The PDK used here is ASAP7 with modified .lib files: the timing, capacitance and power values were changed, while the .lef, .gds and wire RC files are unchanged. All results below are for the modified .lib, and differ from what the original PDK gives.

$ cat src/rtl/button_pkg.sv
// rtl/button_pkg.sv - shared types and defaults for the button event path
package button_pkg;

  typedef enum logic [1:0] {
    ST_IDLE = 2'd0,
    ST_HELD = 2'd1,
    ST_LONG = 2'd2,
    ST_GAP  = 2'd3
  } state_e;

  localparam int DEF_LONG_CYCLES = 8;
  localparam int DEF_GAP_CYCLES  = 4;

endpackage

$ cat src/rtl/edge_detect.sv
// rtl/edge_detect.sv - one-sample history of a synchronous level, yielding rise and fall strobes
module edge_detect #(
  parameter logic RESET_VAL = 1'b1
) (
  input  logic clk,
  input  logic rst_n,
  input  logic s,
  output logic rise,
  output logic fall
);

  logic s_q;
  logic s_d;

  assign s_d = s;

  always_ff @(posedge clk or negedge rst_n) begin
    if (!rst_n) begin
      s_q <= RESET_VAL;
    end else begin
      s_q <= s_d;
    end
  end

  assign rise = s & ~s_q;
  assign fall = ~s & s_q;

endmodule

$ cat src/rtl/press_classifier.sv
// rtl/press_classifier.sv - turns a debounced button level into press/short/long/double pulses and a press count
module press_classifier
  import button_pkg::*;
#(
  parameter int LONG_CYCLES = DEF_LONG_CYCLES,
  parameter int GAP_CYCLES  = DEF_GAP_CYCLES,
  parameter int CNT_W       = 8
) (
  input  logic             clk,
  input  logic             rst_n,
  input  logic             s,
  output logic             press,
  output logic             short_press,
  output logic             long_press,
  output logic             double_press,
  output logic [CNT_W-1:0] press_count
);

  if (LONG_CYCLES < 2 || GAP_CYCLES < 1 || CNT_W < 1) begin : g_param_check
    $error("press_classifier: need LONG_CYCLES >= 2, GAP_CYCLES >= 1, CNT_W >= 1");
  end

  localparam int HC_W = $clog2(LONG_CYCLES + 1);
  localparam int GC_W = $clog2(GAP_CYCLES + 1);
  localparam logic [HC_W-1:0] HOLD_MAX  = HC_W'(LONG_CYCLES);
  localparam logic [HC_W-1:0] HOLD_LAST = HC_W'(LONG_CYCLES - 1);
  localparam logic [GC_W-1:0] GAP_LAST  = GC_W'(GAP_CYCLES - 1);

  logic rise;
  logic fall;

  // Reset history high so a button held through reset is not reported as a press.
  edge_detect #(
    .RESET_VAL(1'b1)
  ) u_edge (
    .clk  (clk),
    .rst_n(rst_n),
    .s    (s),
    .rise (rise),
    .fall (fall)
  );

  state_e           state_q, state_d;
  logic [HC_W-1:0]  hold_cnt_q, hold_cnt_d;
  logic [GC_W-1:0]  gap_cnt_q, gap_cnt_d;
  logic             second_q, second_d;
  logic             press_q, press_d;
  logic             short_q, short_d;
  logic             long_q, long_d;
  logic             double_q, double_d;
  logic [CNT_W-1:0] count_q, count_d;

  always_comb begin
    state_d    = state_q;
    hold_cnt_d = hold_cnt_q;
    gap_cnt_d  = gap_cnt_q;
    second_d   = second_q;
    press_d    = rise;
    short_d    = 1'b0;
    long_d     = 1'b0;
    double_d   = 1'b0;
    count_d    = count_q + CNT_W'(rise);

    case (state_q)
      ST_IDLE: begin
        if (rise) begin
          state_d    = ST_HELD;
          hold_cnt_d = HC_W'(1);
          second_d   = 1'b0;
        end
      end
      // HELD is only entered on a rise, so a low sample here is always a fall.
      ST_HELD: begin
        if (fall) begin
          short_d = 1'b1;
          if (second_q) begin
            double_d = 1'b1;
            second_d = 1'b0;
            state_d  = ST_IDLE;
          end else begin
            gap_cnt_d = '0;
            state_d   = ST_GAP;
          end
        end else begin
          if (hold_cnt_q != HOLD_MAX) begin
            hold_cnt_d = hold_cnt_q + HC_W'(1);
          end
          if (hold_cnt_q == HOLD_LAST) begin
            long_d   = 1'b1;
            second_d = 1'b0;
            state_d  = ST_LONG;
          end
        end
      end
      ST_LONG: begin
        if (fall) begin
          state_d = ST_IDLE;
        end
      end
      ST_GAP: begin
        if (rise) begin
          state_d    = ST_HELD;
          hold_cnt_d = HC_W'(1);
          second_d   = 1'b1;
        end else begin
          gap_cnt_d = gap_cnt_q + GC_W'(1);
          if (gap_cnt_q == GAP_LAST) begin
            state_d = ST_IDLE;
          end
        end
      end
      default: state_d = ST_IDLE;
    endcase
  end

  always_ff @(posedge clk or negedge rst_n) begin
    if (!rst_n) begin
      state_q    <= ST_IDLE;
      hold_cnt_q <= '0;
      gap_cnt_q  <= '0;
      second_q   <= 1'b0;
      press_q    <= 1'b0;
      short_q    <= 1'b0;
      long_q     <= 1'b0;
      double_q   <= 1'b0;
      count_q    <= '0;
    end else begin
      state_q    <= state_d;
      hold_cnt_q <= hold_cnt_d;
      gap_cnt_q  <= gap_cnt_d;
      second_q   <= second_d;
      press_q    <= press_d;
      short_q    <= short_d;
      long_q     <= long_d;
      double_q   <= double_d;
      count_q    <= count_d;
    end
  end

  assign press        = press_q;
  assign short_press  = short_q;
  assign long_press   = long_q;
  assign double_press = double_q;
  assign press_count  = count_q;

endmodule

$ cat config.mk
export PLATFORM = asap7
export DESIGN_NAME = press_classifier
export DESIGN_NICKNAME = d
export VERILOG_FILES = /design/src/rtl/button_pkg.sv /design/src/rtl/edge_detect.sv /design/src/rtl/press_classifier.sv
export SDC_FILE = /design/constraint.sdc
export NUM_CORES = 1
export LEC_CHECK = 0
export BC_NLDM_LIB_FILES = /design/modified/asap7sc7p5t_AO_RVT_FF_nldm_211120.lib /design/modified/asap7sc7p5t_INVBUF_RVT_FF_nldm_220122.lib /design/modified/asap7sc7p5t_OA_RVT_FF_nldm_211120.lib /design/modified/asap7sc7p5t_SIMPLE_RVT_FF_nldm_211120.lib /design/modified/asap7sc7p5t_SEQ_RVT_FF_nldm_220123.lib
export BUFFER_PORTS_ARGS = -buffer_cell BUFx2_ASAP7_75t_R
export CAP_MARGIN = 25
export CELL_PAD_IN_SITES_DETAIL_PLACEMENT = 0
export CELL_PAD_IN_SITES_GLOBAL_PLACEMENT = 1
export CORE_AREA = 1.5 1.5 8.3 8.5
export CORNER = BC
export CTS_CLUSTER_SIZE = 16
export DETAILED_ROUTE_END_ITERATION = 8
export DIE_AREA = 0 0 9.8 10
export MAX_ROUTING_LAYER = M5
export PLACE_DENSITY_LB_ADDON = 0.2
export SYNTH_ARGS = -nofsm -noshare
export SYNTH_HDL_FRONTEND = slang
export SYNTH_SLANG_ARGS = --single-unit
$ cat constraint.sdc
# times in ps, capacitances in fF
create_clock -name clk -period 245 [get_ports clk]
set_input_delay 49 -clock clk [delete_from_list [all_inputs] [get_ports clk]]
set_output_delay 49 -clock clk [all_outputs]
set_load 2 [all_outputs]
$ cat asap7_excerpts/config.mk
# Excerpt of asap7/config.mk
# A value set with ?= is a default, which the design's own settings replace.
export DONT_USE_CELLS          = *x1p*_ASAP7* *xp*_ASAP7*
export DONT_USE_CELLS          += SDF* ICG*
export MIN_ROUTING_LAYER       ?= M2
export MIN_CLK_ROUTING_LAYER   ?= M4
export MAX_ROUTING_LAYER       ?= M7
$ cat asap7_excerpts/tech.lef
# Excerpt of asap7/lef/asap7_tech_1x_201209.lef
LAYER M2
  TYPE ROUTING ;
  DIRECTION HORIZONTAL ;
  WIDTH 0.018 ;
  PITCH 0.045 0.036 ;
END M2
LAYER M3
  TYPE ROUTING ;
  DIRECTION VERTICAL ;
  PITCH 0.036 ;
  WIDTH 0.018 ;
END M3
LAYER M4
  TYPE ROUTING ;
  DIRECTION HORIZONTAL ;
  PITCH 0.048 ;
  WIDTH 0.024 ;
END M4
LAYER M5
  TYPE ROUTING ;
  DIRECTION VERTICAL ;
  PITCH 0.048 ;
  WIDTH 0.024 ;
END M5
LAYER M6
  TYPE ROUTING ;
  DIRECTION HORIZONTAL ;
  PITCH 0.064 ;
  WIDTH 0.032 ;
END M6
LAYER M7
  TYPE ROUTING ;
  DIRECTION VERTICAL ;
  PITCH 0.064 ;
  WIDTH 0.032 ;
  TYPE ROUTING ;
  DIRECTION VERTICAL ;
END M7
# Excerpt of asap7/lef/asap7sc7p5t_28_R_1x_220121a.lef
SITE asap7sc7p5t
  CLASS CORE ;
  SIZE 0.054 BY 0.270 ;
END asap7sc7p5t
$ cat asap7_excerpts/setRC.tcl
# Excerpt of asap7/setRC.tcl
# Resistance in kohm and capacitance in fF, per um of wire. Final timing uses extracted values instead.
set_layer_rc -layer M2 -resistance 4.62311E-02 -capacitance 1.84542E-01
set_layer_rc -layer M3 -resistance 3.63251E-02 -capacitance 1.53955E-01
set_layer_rc -layer M4 -resistance 2.03083E-02 -capacitance 1.89434E-01
set_layer_rc -layer M5 -resistance 1.93005E-02 -capacitance 1.71593E-01
set_layer_rc -layer M6 -resistance 1.18619E-02 -capacitance 1.76146E-01
set_layer_rc -layer M7 -resistance 1.25311E-02 -capacitance 1.47030E-01
set_wire_rc -signal -resistance 3.23151E-02 -capacitance 1.73323E-01
set_wire_rc -clock -resistance 5.13971E-02 -capacitance 1.44549E-01
$ cat asap7_excerpts/modified/cells.lib
/* modified .lib (not the original values) */
/* An excerpt, not the whole library; the values are the modified ones that the flow read. It holds,
   for a selection of cell families, the type with the most total area after synthesis of the first
   run. It also covers part of the worst setup path after layout of the first run. Some of that
   path's arcs have their delay table, with only the index points near the path's slews and loads.
   The other tables are samples, cut to their first index points. Units and nominal conditions, the
   same in each file, are given once. Everything else is left out. */
/* /design/modified/asap7sc7p5t_AO_RVT_FF_nldm_211120.lib (modified) */
library (asap7sc7p5t_AO_RVT_FF_nldm_211120) {
  delay_model : table_lookup;
  capacitive_load_unit (1,ff);
  leakage_power_unit : "1pW";
  time_unit : "1ps";
  voltage_unit : "1V";
  input_threshold_pct_fall : 50;
  input_threshold_pct_rise : 50;
  nom_voltage : 0.77;
  output_threshold_pct_fall : 50;
  output_threshold_pct_rise : 50;
  slew_lower_threshold_pct_fall : 10;
  slew_lower_threshold_pct_rise : 10;
  slew_upper_threshold_pct_fall : 90;
  slew_upper_threshold_pct_rise : 90;
  lu_table_template (delay_template_7x7_x1) {
    variable_1 : input_net_transition;
    variable_2 : total_output_net_capacitance;
  }
  cell (AO21x1_ASAP7_75t_R) {
    area : 0.08748;
    leakage_power () {
      value : 127.123;
    }
    pin (Y) {
      direction : output;
      function : "(A1 * A2) + (B)";
      timing () {
        related_pin : "A1";
        timing_sense : positive_unate;
        timing_type : combinational;
        cell_rise (delay_template_7x7_x1) {
          index_1 ("5, 10");
          index_2 ("0.72, 1.44, 2.88");
          values ( \
            "17.4738, 20.6974, 26.4712", \
            "18.718, 21.9468, 27.713" \
          );
        }
      }
    }
    pin (A1) {
      direction : input;
      capacitance : 0.527007;
    }
    pin (A2) {
      direction : input;
      capacitance : 0.539047;
    }
    pin (B) {
      direction : input;
      capacitance : 0.539294;
    }
  }
}
/* /design/modified/asap7sc7p5t_INVBUF_RVT_FF_nldm_220122.lib (modified) */
library (asap7sc7p5t_INVBUF_RVT_FF_nldm_211120) {
  lu_table_template (delay_template_7x7_x1) {
    variable_1 : input_net_transition;
    variable_2 : total_output_net_capacitance;
  }
  power_lut_template (power_template_7x7_x1) {
    variable_1 : input_transition_time;
    variable_2 : total_output_net_capacitance;
  }
  cell (BUFx2_ASAP7_75t_R) {
    area : 0.0729;
    leakage_power () {
      value : 90.4577;
    }
    pin (Y) {
      direction : output;
      function : "A";
      timing () {
        related_pin : "A";
        timing_sense : positive_unate;
        timing_type : combinational;
        cell_rise (delay_template_7x7_x1) {
          index_1 ("5, 10, 20");
          index_2 ("1.44, 2.88, 5.76");
          values ( \
            "14.1163, 16.6604, 21.1716", \
            "15.8125, 18.3501, 22.8641", \
            "18.8185, 21.3402, 25.8427" \
          );
        }
      }
    }
    pin (A) {
      direction : input;
      capacitance : 0.438552;
    }
  }
  cell (INVx1_ASAP7_75t_R) {
    area : 0.04374;
    leakage_power () {
      value : 44.0319;
    }
    pin (Y) {
      direction : output;
      function : "!A";
      timing () {
        related_pin : "A";
        timing_sense : negative_unate;
        timing_type : combinational;
        cell_rise (delay_template_7x7_x1) {
          index_1 ("5, 10");
          index_2 ("0.72, 1.44");
          values ( \
            "9.52391, 13.1452", \
            "12.2342, 16.229" \
          );
        }
      }
      internal_power () {
        related_pin : "A";
        rise_power (power_template_7x7_x1) {
          index_1 ("5, 10, 20");
          index_2 ("0.72, 1.44");
          values ( \
            "0.124891, 0.128626", \
            "0.120249, 0.122497", \
            "0.12187, 0.122749" \
          );
        }
      }
    }
    pin (A) {
      direction : input;
      capacitance : 0.656367;
    }
  }
}
/* /design/modified/asap7sc7p5t_OA_RVT_FF_nldm_211120.lib (modified) */
library (asap7sc7p5t_OA_RVT_FF_nldm_211120) {
  lu_table_template (delay_template_7x7_x1) {
    variable_1 : input_net_transition;
    variable_2 : total_output_net_capacitance;
  }
  cell (OA21x2_ASAP7_75t_R) {
    area : 0.10206;
    leakage_power () {
      value : 164.566;
    }
    pin (Y) {
      direction : output;
      function : "(A1 * B) + (A2 * B)";
      timing () {
        related_pin : "A1";
        timing_sense : positive_unate;
        timing_type : combinational;
        cell_rise (delay_template_7x7_x1) {
          index_1 ("5, 10, 20");
          index_2 ("1.44, 2.88");
          values ( \
            "23.9858, 27.8666", \
            "26.227, 30.1088", \
            "30.524, 34.3658" \
          );
        }
      }
    }
    pin (A1) {
      direction : input;
      capacitance : 0.408116;
    }
    pin (A2) {
      direction : input;
      capacitance : 0.428003;
    }
    pin (B) {
      direction : input;
      capacitance : 0.419972;
    }
  }
}
/* /design/modified/asap7sc7p5t_SIMPLE_RVT_FF_nldm_211120.lib (modified) */
library (asap7sc7p5t_SIMPLE_RVT_FF_nldm_250407) {
  lu_table_template (delay_template_7x7) {
    variable_1 : input_net_transition;
    variable_2 : total_output_net_capacitance;
  }
  power_lut_template (power_template_7x7) {
    variable_1 : input_transition_time;
    variable_2 : total_output_net_capacitance;
  }
  cell (AND2x2_ASAP7_75t_R) {
    area : 0.08748;
    cell_leakage_power : 86.82;
    leakage_power () {
      value : 86.82;
    }
    pin (Y) {
      direction : output;
      function : "(A * B)";
      timing () {
        related_pin : "A";
        timing_sense : positive_unate;
        timing_type : combinational;
        cell_rise (delay_template_7x7) {
          index_1 ("5, 10, 20");
          index_2 ("1.44, 2.88");
          values ( \
            "26.8274, 31.4211", \
            "28.6181, 33.2074", \
            "31.8138, 36.4274" \
          );
        }
      }
    }
    pin (A) {
      direction : input;
      capacitance : 0.390214;
    }
    pin (B) {
      direction : input;
      capacitance : 0.398138;
    }
  }
  cell (NAND2x1_ASAP7_75t_R) {
    area : 0.08748;
    cell_leakage_power : 92.739;
    leakage_power () {
      value : 92.739;
    }
    pin (Y) {
      direction : output;
      function : "(!A) + (!B)";
    }
    pin (A) {
      direction : input;
      capacitance : 0.798445;
    }
    pin (B) {
      direction : input;
      capacitance : 0.799607;
    }
  }
  cell (NAND2x2_ASAP7_75t_R) {
    area : 0.1458;
    pin (Y) {
      direction : output;
      function : "(!A) + (!B)";
      timing () {
        related_pin : "A";
        timing_sense : negative_unate;
        timing_type : combinational;
        cell_fall (delay_template_7x7) {
          index_1 ("40, 80");
          index_2 ("1.44, 2.88");
          values ( \
            "10.083, 12.9102", \
            "11.2032, 15.027" \
          );
        }
      }
    }
    pin (A) {
      direction : input;
      capacitance : 1.55333;
    }
    pin (B) {
      direction : input;
      capacitance : 1.6441;
    }
  }
  cell (NOR2x1_ASAP7_75t_R) {
    area : 0.08748;
    cell_leakage_power : 33.9459;
    leakage_power () {
      value : 33.9459;
    }
    pin (Y) {
      direction : output;
      function : "(!A * !B)";
      timing () {
        related_pin : "A";
        timing_sense : negative_unate;
        timing_type : combinational;
        cell_rise (delay_template_7x7) {
          index_1 ("5, 10, 20");
          index_2 ("0.72, 1.44");
          values ( \
            "8.10003, 10.3552", \
            "9.55497, 11.8821", \
            "11.4294, 14.204" \
          );
        }
      }
    }
    pin (A) {
      direction : input;
      capacitance : 1.03497;
    }
    pin (B) {
      direction : input;
      capacitance : 1.04898;
    }
  }
  cell (OR3x1_ASAP7_75t_R) {
    area : 0.08748;
    cell_leakage_power : 62.6138;
    leakage_power () {
      value : 62.6138;
    }
    pin (Y) {
      direction : output;
      function : "(A) + (B) + (C)";
      timing () {
        related_pin : "C";
        timing_sense : positive_unate;
        timing_type : combinational;
        cell_fall (delay_template_7x7) {
          index_1 ("20, 40");
          index_2 ("0.72, 1.44, 2.88");
          values ( \
            "42.2135, 47.0412, 55.0929", \
            "47.0351, 52.0221, 60.3063" \
          );
        }
      }
    }
    pin (A) {
      direction : input;
      capacitance : 0.477197;
    }
    pin (B) {
      direction : input;
      capacitance : 0.447627;
    }
    pin (C) {
      direction : input;
      capacitance : 0.471776;
    }
  }
  cell (TIEHIx1_ASAP7_75t_R) {
    area : 0.04374;
    cell_leakage_power : 1.05511;
    leakage_power () {
      value : 1.05511;
    }
    pin (H) {
      direction : output;
      function : "1";
    }
  }
  cell (XNOR2x2_ASAP7_75t_R) {
    area : 0.16038;
    cell_leakage_power : 222.286;
    leakage_power () {
      value : 222.286;
    }
    pin (Y) {
      direction : output;
      function : "(A * B) + (!A * !B)";
      timing () {
        related_pin : "B";
        timing_sense : non_unate;
        timing_type : combinational;
        cell_rise (delay_template_7x7) {
          index_1 ("10, 20, 40");
          index_2 ("1.44, 2.88");
          values ( \
            "25.8801, 28.5768", \
            "29.0149, 31.7099", \
            "33.301, 35.9987" \
          );
        }
      }
      internal_power () {
        related_pin : "B";
        rise_power (power_template_7x7) {
          index_1 ("5, 10, 20");
          index_2 ("1.44, 2.88, 5.76");
          values ( \
            "0.871257, 0.885006, 0.896675", \
            "0.862934, 0.87586, 0.888243", \
            "0.857888, 0.871073, 0.883572" \
          );
        }
      }
    }
    pin (A) {
      direction : input;
      capacitance : 0.941549;
    }
    pin (B) {
      direction : input;
      capacitance : 0.882476;
    }
  }
}
/* /design/modified/asap7sc7p5t_SEQ_RVT_FF_nldm_220123.lib (modified) */
library (asap7sc7p5t_SEQ_RVT_FF_nldm_220123) {
  lu_table_template (delay_template_7x7) {
    variable_1 : input_net_transition;
    variable_2 : total_output_net_capacitance;
  }
  power_lut_template (passive_power_template_7x1) {
    variable_1 : input_transition_time;
  }
  cell (DFFASRHQNx1_ASAP7_75t_R) {
    area : 0.37908;
    leakage_power () {
      value : 148.723;
    }
    pin (QN) {
      direction : output;
      function : "IQN";
      timing () {
        related_pin : "CLK";
        timing_sense : non_unate;
        timing_type : rising_edge;
        cell_rise (delay_template_7x7) {
          index_1 ("10, 20, 40, 80");
          index_2 ("0.72, 1.44, 2.88");
          values ( \
            "65.7649, 71.8217, 81.7951", \
            "70.3952, 76.4527, 86.4253", \
            "77.1335, 83.1674, 93.1427", \
            "85.9104, 91.9741, 101.943" \
          );
        }
      }
    }
    pin (CLK) {
      direction : input;
      capacitance : 0.327049;
      internal_power () {
        when : "(!D * !RESETN * !SETN * !QN)";
        rise_power (passive_power_template_7x1) {
          index_1 ("5, 10");
          values ( \
            "0.237495, 0.234059" \
          );
        }
      }
    }
    pin (D) {
      direction : input;
      capacitance : 0.405229;
    }
    pin (RESETN) {
      direction : input;
      capacitance : 0.521891;
    }
    pin (SETN) {
      direction : input;
      capacitance : 0.756899;
    }
    ff (IQN,IQNN) {
      clear : "!SETN";
      clocked_on : "CLK";
      next_state : "!D";
      preset : "!RESETN";
    }
  }
}
(results with the modified .lib)
* Word-level counts from Yosys, hierarchy flattened
Index checks and enable logic that the tools add are counted.
** Word-level totals
- Output and inout port bits :: 12
- Register bits :: 23
- Input port bits :: 3
** Cells by class
- Eq/ne operators :: 17
- Add/subtract/negate cells :: 3
- Bitwise gates (word level) :: 4
- Mux-type cells :: 29
- Reductions and logical operators :: 9
** Operators by type and width (number)
- $ne 2x2->1 const B :: 8
- $reduce_and 4->1 :: 4
- $mux 2 :: 7
- $mux 1 :: 12
- $mux 4 :: 3
- $mux 3 :: 3
- $add 8x1->8 :: 1
- $pmux 2 s4 :: 1
- $pmux 4 s2 :: 1
- $ne 3x3->1 const B :: 2
- $pmux 3 s2 :: 1
- $add 4x1->4 const B :: 1
- $eq 2x2->1 const B :: 2
- $eq 4x3->1 const B :: 1
- $ne 4x4->1 const B :: 1
- $reduce_bool 2->1 :: 2
- $add 3x1->3 const B :: 1
- $eq 3x2->1 const B :: 1
- $pmux 1 s3 :: 1
- $reduce_bool 3->1 :: 1
- $and 1x1->1 :: 2
- $eq 2x1->1 const B :: 1
- $logic_not 2->1 :: 1
- $ne 2x1->1 const B :: 1
- other kinds (2) :: 3

* Depth between registers and ports, before layout
Gate-level depths: netlist of the first run.
- Depth after elaboration :: 4
- Gate-level depth with buffers :: 6
- Gate-level depth less buffers :: 5

* By module
From an unflattened synthesis of the first run, not the netlist that was laid out.
** Unflattened totals
- Cells, all modules :: 135
- Area total of the unflattened synthesis :: 18.662 sq um
** Modules (own cells, without submodules)
- press_classifier :: cells an instance 131, area an instance 18.006 sq um, seq. area each 8.340 sq um, times used 1
- edge_detect :: cells an instance 4, area an instance 0.656 sq um, seq. area each 0.379 sq um, times used 1

* Least setup slack after synthesis of the first run
No wires, ideal clock.
- Path type :: reg2reg
- Start point :: register u_edge.s_q
- End point :: register count_q[6] (netlist: press_count[6])
- Setup time :: 25.3 ps
- Data arrival time :: 258.0 ps
- Slack :: -38.2 ps
- Stages on the path, launching flop included :: 5
- Path buffers :: 0
- Period minus slack after synthesis :: 283.2 ps
- Data required time :: 219.7 ps
- Cell sequence :: DFFASRHQNx1 NAND2x2 OR5x1 OR3x1 XNOR2x2
** Between the ends
- Word-level cells in the longest chain between the ends :: 3
** Ends and longest elaborated chain
- start: declaration :: line edge_detect.sv:12 : logic s_q;
- start signal: assignment :: line edge_detect.sv:19 : s_q <= RESET_VAL;
- start signal: assignment :: line edge_detect.sv:21 : s_q <= s_d;
- $not 1->1 :: line edge_detect.sv:25 : assign rise = s & ~s_q;
- $and 1x1->1 :: line edge_detect.sv:25
- $add 8x1->8 :: line press_classifier.sv:62 : count_d = count_q + CNT_W'(rise);
- net count_d[6] :: line press_classifier.sv:51 : logic [CNT_W-1:0] count_q, count_d;
- end signal: assignment :: line press_classifier.sv:136 : count_q <= count_d;
- end: declaration :: line press_classifier.sv:51
The timed path passes the listed nets, and every way through them passes these cells.
A chain may end at the register's enable or synchronous reset.

* Final worst setup path of the first run
Ends and elaborated chain as after synthesis.

* The excerpt's cells in the synthesized netlist of the first run
** Cells by type
- DFFASRHQNx1 :: number 23, total area 8.719 sq um
- INVx1 :: number 21, total area 0.919 sq um
- XNOR2x2 :: number 5, total area 0.802 sq um
- AND2x2 :: number 8, total area 0.700 sq um
- AO21x1 :: number 6, total area 0.525 sq um
- BUFx2 :: number 6, total area 0.437 sq um
- NAND2x1 :: number 5, total area 0.437 sq um
- NOR2x1 :: number 5, total area 0.437 sq um
- OR3x1 :: number 5, total area 0.437 sq um
- OA21x2 :: number 3, total area 0.306 sq um
- NAND2x2 :: number 1, total area 0.146 sq um
- TIEHIx1 :: number 1, total area 0.044 sq um
- types not in the excerpt (20) :: number 38, total area 4.432 sq um
- total :: number 127, total area 18.342 sq um

* Slew, load and delay along the final worst setup path of the first run
With extracted wires. A load is pins plus wire; the timer also models wire resistance, so a delay can differ from the table's value at that load.
** Start of the path
- Path type :: reg2reg
- Launch clock arrival :: 34.3 ps
** Arcs
- DFFASRHQNx1 :: pins CLK -> QN, edge in and out rise -> rise, wire delay to the input 0.0 ps, input transition 22.3 ps, load capacitance 2.24 fF, cell delay 82.7 ps
- NAND2x2 :: pins A -> Y, edge in and out rise -> fall, wire delay to the input 0.2 ps, input transition 40.4 ps, load capacitance 2.02 fF, cell delay 11.2 ps
- OR5x1 :: pins A -> Y, edge in and out fall -> fall, wire delay to the input 0.1 ps, input transition 13.3 ps, load capacitance 1.68 fF, cell delay 57.9 ps
- OR3x1 :: pins C -> Y, edge in and out fall -> fall, wire delay to the input 0.1 ps, input transition 31.9 ps, load capacitance 1.67 fF, cell delay 51.2 ps
- XNOR2x2 :: pins B -> Y, edge in and out fall -> rise, wire delay to the input 0.1 ps, input transition 26.9 ps, load capacitance 0.46 fF, cell delay 28.7 ps
** End of the path
- Data arrival time :: 266.6 ps
- Data required time :: 262.6 ps
- Slack :: -4.0 ps

(results with the modified .lib)
==> results.md, run 1 <==
Timing:
- The number of max-slew violations in the final report is 0.
- Summed over all failing endpoints, the final setup total negative slack is -4.024 ps.
- Setup repair after global routing could not meet its margin everywhere.
- Across all hold checks on the routed design, the worst slack comes to 10.94 ps.
- The hold violation count in the final report was 0.
- After layout, the worst path uses 101.6% of the clock period.
- The setup slack of the critical path after layout is -4.024 ps.
- The slew at the pin with the worst max-slew slack is 62.81 ps.
- The setup clock skew after layout is 2.458 ps.
- The maximum clock rate is 4016 MHz.
- The worst max-slew margin expressed relative to the limit is 80.37%.
- The minimum period implied by the final worst setup slack is 249.0 ps.
- Setup violations remaining at the end of the flow were counted as 1.

Cells and area:
- Of the cells placed in the final design, the portion with a size suffix greater than 1 is 41.05%.
- The area growth from synthesis to layout is 32.67%.
- The cell area after layout is 24.33 sq um.
- The most common library cell in the layout ignoring fill and taps is BUFx3.
- 0 antenna diodes ended up in the layout.
- After the last flow step, the layout net total stands at 194.
- In the layout the commonest cells are 28 x BUFx3, 23 x DFFASRHQNx1, 23 x TIEHIx1.

Place:
- The routability congestion estimate is 0.5350.
- The count of port buffers added during placement is 14.
- The wire-length estimate of the detail-placed layout is 258.7 um.
- The post-placement setup slack is -2.582 ps.
- After detailed placement, the total cell area comes to 23.59 sq um.

Clocking:
- The clock transition time at the flip-flop clock pins of the worst setup and hold paths is 22 ps.
- The number of clock buffers added by TritonCTS is 3.
- The clock net sink count is 23.
- In this run the number of H-tree levels came out at 1.
- The insertion delay of the later-clocked pin in the worst-skew pair is 35 ps.
- TritonCTS built the clock tree.
- The clock root buffer is BUFx2.
- The buffer levels on the longest clock path is 2.

Floorplan:
- In this run the vertical extent of the chip is 10 um.
- From left edge to right edge, the die measures 9.800 um.
- The area of the core is 45.56 sq um.
- The initialized floorplan defines 25 standard-cell rows.
- Pin placement for this block handled 15 I/O pins.
- The die covers 98.00 sq um.
- Once the floorplan was initialized, standard cells occupied 40.26% of the core.

Synthesis:
- The synthesized area per cell is 0.1444 sq um.
- The largest total area in the synthesized netlist belongs to DFFASRHQNx1.
- The count of mapped cells out of synthesis is 127.
- For this run, the number of Yosys warnings is 1.
- The mapped netlist covers 18.34 sq um.
- In the synthesized netlist the async set-or-reset flop fraction comes to 100.0%.
- Synthesis instantiated 32 different standard cells from the library.
- Sequential cells were found to cover 47.54% of the synthesized design area.
- After synthesis the netlist holds a flip-flop and latch count of 23.
- The most used flip-flop cell after synthesis is DFFASRHQNx1.
- Yosys attributes the largest share of cell area to DFFASRHQNx1 48%, INVx1 5.0%, XNOR2x2 4.4%, AND2x2 3.8%, AND3x1 2.9%.
- The area share of the leading cell type in the synthesized netlist is 47.54%.

Critical path:
- The largest individual stage delay along the critical path comes from the cell DFFASRHQNx1.
- The peak per-stage delay on the critical path is 83 ps.
- The number of buffers and inverters on the critical path is 0.
- The top fanout value on the critical path is 3.
- At the worst endpoint, the arrival time is 267 ps.
- The cell class contributing the biggest share of worst-path delay is simple AND/OR/NAND/NOR gates.
- The critical path capture point type is a register.
- The worst setup path is of the reg -> reg kind.
- Traced cell by cell, the critical path runs through NAND2x2 > OR5x1 > OR3x1 > XNOR2x2.
- The required time of the critical path is 263 ps.
- The type of origin of the critical path is a register.

Power:
- IR analysis of the VDD net gives a maximum drop of 2.700 mV.
- The internal power of the cells totals 0.3312 mW.
- The combinational share of power is 60.3%.
- The leakage power summed over all cells is 13.61 nW.
- The fraction of power consumed by sequential logic is 30.2%.
- Of the total power, the clock network draws 9.5%.
- The share of total power consumed by net switching is 39.33%.
- The net switching power is 0.2147 mW.
- The total power density per cell area is 22430 mW/mm^2.

Global route:
- Global routing consumed, over all layers together, 5.621% of the routing resources.
- The maximum number of pins on one net before global-route repair is 24.
- The number of global-route vias before repair is 1198.
- The first global-routing pass estimated 555 um of wire.
- The global-route congestion overflow total is 0.

Route:
- The via count is 1335.
- The number of routed nets with antenna violations is 0.
- The number of detailed-routing iterations run before antenna repair is 4.
- For this run, design rule violations remaining after detail routing come to 0.
- The final layout contains routed wiring with a total length of 336 um.
- In this run, the number of DRC markers left after iteration 0 of detailed routing was 83.
- The routed wirelength normalized by instance count is 1.400 um.
- Dividing the detail-routed via count by the number of cells gives 5.563.

Hold path:
- The type of the tightest min-delay check is in -> async.

Run:
- Max-cap violations in this run came to 0.

Outcome:
- The flow ran to the end, but the final reports show violations.
- The final reports fail on setup timing.
[worst paths after layout]
| check | start | endpoint | slack (ps) | depth (start not counted) |
|---|---|---|---|---|
| setup reg to reg | u_edge.s_q | press_count[6] | -4 | 4 |
| min in group clk | s | u_edge.s_q | 21 | 2 |
| hold reg to reg | press_count[7] | press_count[7] | 73 | 2 |
| max in group asynchronous | rst_n | u_edge.s_q | 183 | 2 |
| setup / recovery | u_edge.s_q | press_count[6] | -4 | 4 |
| hold / removal | rst_n | press_count[5] | 11 | 2 |
[synthesized netlist by cell type, types with 2 or more instances]
library cell	count
OA22x2	2
OA21x2	3
OA211x2	2
AO21x1	6
OR4x1	4
OR3x1	5
AO32x1	2
OA33x2	2
AND3x1	6
AOI21x1	3
DFFASRHQNx1	23
BUFx2	6
AND2x2	8
NAND2x1	5
AO221x1	2
NOR2x1	5
OAI21x1	2
OR2x2	3
INVx1	21
XNOR2x2	5
[per-stage QoR]
| step | cells | utilization (%) | total power, mW |
|---|---|---|---|
| 4_1_cts | 236 | 52.67 | 0.5367 |
| 2_1_floorplan | 149 | - | 0.3822 |
| 3_5_place_dp | 232 | 51.78 | 0.4833 |
| 3_3_place_gp | 232 | 51.78 | 0.4782 |
| 6_report | 240 | 53.41 | 0.5459 |
| 5_1_grt | 240 | 53.41 | 0.5728 |
[power by group through the flow]
stage | Clock (mW) | Sequential, mW | Combinational, mW
finish | 0.0517 | 0.165 | 0.329
global route | 0.0575 | 0.168 | 0.347
CTS | 0.0529 | 0.165 | 0.319
detailed placement | 0 | 0.168 | 0.316
global placement | 0 | 0.167 | 0.311
floorplan | 0 | 0.170 | 0.212
[cells by family (layout without fill, tap and decap cells)]
logic type / after synthesis / after routing / synth area share (%)
buffers and inverters: 28 / 69 / 7.711
other: 1 / 23 / 0.2385
and+or+nand+nor: 41 / 41 / 21.07
AOI/OAI and AO/OA: 28 / 28 / 18.12
DFF: 23 / 23 / 47.54
xor gates and xnor gates: 6 / 6 / 5.326
[flip-flops by register name, summed over array words and instances, names as in the netlist]
name / count
second_q: 1
hold_cnt_q: 4
short_press: 1
gap_cnt_q: 3
press: 1
press_count: 8
state_q: 2
double_press: 1
u_edge.s_q: 1
long_press: 1
[final cells by class]
cell class | instances | area (sq um)
timing repair buffer | 43 | 3.543
multi-input combinational | 75 | 8.340
tie | 23 | 1.006
clock buffer | 4 | 0.2916
sequential | 23 | 8.719
inverter | 22 | 0.9769
fill | 244 | 21.23
tap | 50 | 1.458
[routing by layer]
layer	vias to the layer above	routed length [um]	global-route usage, %
M4	7	27	1.347
M2	730	139	9.905
M3	71	159	8.137
M6	0	0	-
M1	527	-	-
M7	-	0	-
M5	0	9	1.682
[what timing repair did]
action,in CTS,in global routing
hold buffers,0,1
endpoints found under the hold margin,0,22
pin swaps,1,3
gates resized for setup,2,0
endpoints found under the setup margin,2,9
setup buffers,0,3
[worst register-to-register path: cells and delay by family (launching register included)]
kind                      cells  stage delay (ps)
and+or+nand+nor               3              121
DFF                           1               83
xor gates and xnor gates      1               29
Power figures use the tool's default switching activity.
==> run 2: changes to the inputs <==
--- a/config.mk
+++ b/config.mk
@@ -17,6 +17,7 @@
 export DIE_AREA = 0 0 9.8 10
 export MAX_ROUTING_LAYER = M5
 export PLACE_DENSITY_LB_ADDON = 0.2
+export RECOVER_POWER = 25
 export SYNTH_ARGS = -nofsm -noshare
 export SYNTH_HDL_FRONTEND = slang
 export SYNTH_SLANG_ARGS = --single-unit
==> constraint.sdc (replaced) <==
# times in ps, capacitances in fF
create_clock -name clk -period 245 [get_ports clk]
set_input_delay 24.5 -clock clk [delete_from_list [all_inputs] [get_ports clk]]
set_output_delay 24.5 -clock clk [all_outputs]
set_load 2 [all_outputs]
(results with the modified .lib)
==> run 2 against run 1 <==
  * The run still ends with setup timing unresolved
  * Worst setup slack got worse by 0.67 ps
  * Core utilization increased by 1.6 points
  * Wire length grew 2.4%
  * First-iteration DRC count shrank 67%
  * Critical endpoint unchanged
  * Cell area increased by 3.1%
  * Critical path type unchanged
  * Largest cell class unchanged
  * Non-clock buffer count rose by 8
  * Sequential power hardly changed
  * Clock skew shrank 0.37 ps
==> results.md, run 2 (synthesis results as in run 1) <==
Place:
- Detailed placement ended at an HPWL of 264.7 um.
- Port buffering added 14 buffers.
- The number of placed instances, taps included is 232.
- Once placement finished, the instance area stood at 23.59 sq um.
- Before CTS, the worst setup slack after placement is -1.985 ps.
- The congestion estimate from routability-driven global placement came to 0.5328.

Cells and area:
- The number of antenna diodes in the final layout is 0.
- The filler cell count in the final layout is 250.
- The final-stage net count is 202.
- The cell area after layout is 25.08 sq um.
- The most common library cell in the layout ignoring fill and taps is BUFx3.
- Once layout is complete, the cells apart from fillers number 248.
- In the final layout, the multi-input gates occupy 8.340 sq um.
- Leaving out fill and tap cells, the most frequent cells in the layout are 29 x BUFx3, 24 x BUFx2, 23 x DFFASRHQNx1, 23 x TIEHIx1, 21 x INVx1.
- At the end of the flow the core is filled with cells to 55.04%.
- The total area of sequential cells is 8.719 sq um.
- The register with the most flip-flops in the layout has 8 of them.
- The share of final-layout standard cells stronger than drive strength 1 is 43.43%.
- The area growth from synthesis to layout is 36.72%.

Floorplan:
- The total die area is 98.00 sq um.
- The row count is 25.
- Measured along the x axis, the die boundary spans 9.800 um.
- The die height is 10 um.
- The top-level I/O count is 15.
- The initial utilization of the core area, before any placement, comes to 40.26%.
- In this run the standard cell core region covers 45.56 sq um.

Clocking:
- The clock transition time at the flip-flop clock pins of the worst setup and hold paths is 24 ps.
- The clock passes through at most 2 buffers.
- In this run the number of H-tree levels came out at 1.
- TritonCTS created 3 clock buffers.
- TritonCTS built the clock tree.
- For the worst-skew pair, the clock arrives at the later sink with an insertion delay of 35 ps.
- The clock net sink count is 23.
- In this run the clock root is driven by a BUFx2.

Power:
- Power spread over the standard cell area amounts to 22660 mW/mm^2.
- VDD sags by at most 3.808 mV.
- The leakage power summed over all cells is 14.24 nW.
- The completed layout was analyzed and its total power is 0.5683 mW.

Critical path:
- The critical path capture point type is a register.
- Among all stages on the critical path, the largest delay is contributed by DFFASRHQNx1.
- The signal on the critical path passes through NAND2x2 > OR5x1 > OR3x1 > XNOR2x2.
- The required time of the critical path is 264 ps.
- The signal arrival time at the worst endpoint is 268 ps.
- The peak per-stage delay on the critical path is 83 ps.
- The type of the setup path with the least slack is reg -> reg.
- In this run the worst path has a maximum fanout of 3.
- STA classifies the critical path startpoint as a register.

Route:
- The aggregate routed wire length is 344 um.
- The count of nets left with antenna violations once routing finished came out at 0.
- The DRC violation count after routing is 0.
- The routed wirelength normalized by instance count is 1.387 um.
- The per-cell via count in the routed design is 5.391.
- The via count is 1337.
- In this run, the number of DRC markers left after iteration 0 of detailed routing was 27.
- The number of detailed-routing iterations run before antenna repair is 2.

Timing:
- The minimum period implied by the final worst setup slack is 249.7 ps.
- The worst path uses 101.9% of the clock period.
- The setup slack of the critical path after layout is -4.696 ps.
- The worst pin sits at a relative slew slack of 82.98%.
- Clock skew on the completed layout was measured at 2.083 ps.
- The slew at the pin with the worst max-slew slack is 54.46 ps.
- Derived from the worst setup path, the maximum achievable clock frequency is 4005 MHz.
- Setup repair after global routing could not meet its margin everywhere.
- The final setup violation count is 2.
- The final worst hold slack is 9.418 ps.
- The total negative setup slack is -5.567 ps.
- The number of max-slew violations in the final report was 0.
- The hold violation count in the final report is 0.

Global route:
- The overall fraction of global-route tracks in use is 5.846%.
- The wire length of the first global-routing pass is 577 um.
- The number of global-route vias before repair was 1290.
- The maximum number of pins on one net before global-route repair is 23.
- The global-route congestion overflow total is 0.

Outcome:
- The run finished, with violations left.
- The checks that failed: setup timing.

Hold path:
- In this run the worst hold path is classified as in -> async.

Run:
- Max-cap violations in this run came to 0.
[run 2: changes by cell type in the layout (fill, tap and decap cells not counted), sizes merged]
cell	delta
BUF	+8
[run 2: final timing paths]
| kind | from | end | slack [ps] | depth (start not counted) |
|---|---|---|---|---|
| worst max-delay path | u_edge.s_q | press_count[6] | -5 | 4 |
| worst min-delay path | rst_n | u_edge.s_q | 9 | 5 |
| worst max register to register | u_edge.s_q | press_count[6] | -5 | 4 |
| worst min register to register | press_count[7] | press_count[7] | 72 | 2 |
| max in group asynchronous | rst_n | gap_cnt_q[2] | 203 | 5 |
| min in group clk | s | u_edge.s_q | 13 | 3 |
[run 2: metal layers]
layer	GRT usage, %	wire, um
M7	-	0
M6	-	0
M5	1.035	8
M4	1.347	23
M3	9.381	173
M2	9.898	138
[run 2: power by group]
part	total (mW)	leakage [nW]	internal [mW]	switching [mW]
combinational	0.341	12.0	0.184	0.157
sequential	0.166	1.98	0.135	0.0304
clock	0.0618	0.271	0.0289	0.0329
[run 2: what timing repair did]
action	in CTS	in global routing
resized for setup	2	2
setup buffers	0	5
pin swaps	1	5
hold buffers	7	0
endpoints found under the setup margin	4	9
endpoints found under the hold margin	24	0
[run 2: layout make-up]
type / count / share of cell area [%]
Clock buffer: 4 / 1.453
Multi-Input combinational cell: 75 / 33.26
Tie cell: 23 / 4.012
Inverter: 22 / 3.895
Sequential cell: 23 / 34.77
Tap cell: 50 / 5.814
Timing Repair Buffer: 51 / 16.80
[run 2: worst max-delay path, delay by kind of cell, from the launching register on]
family	cells	cell delay, ps
and+or+nand+nor	3	121
xor gates and xnor gates	1	29
DFF	1	83
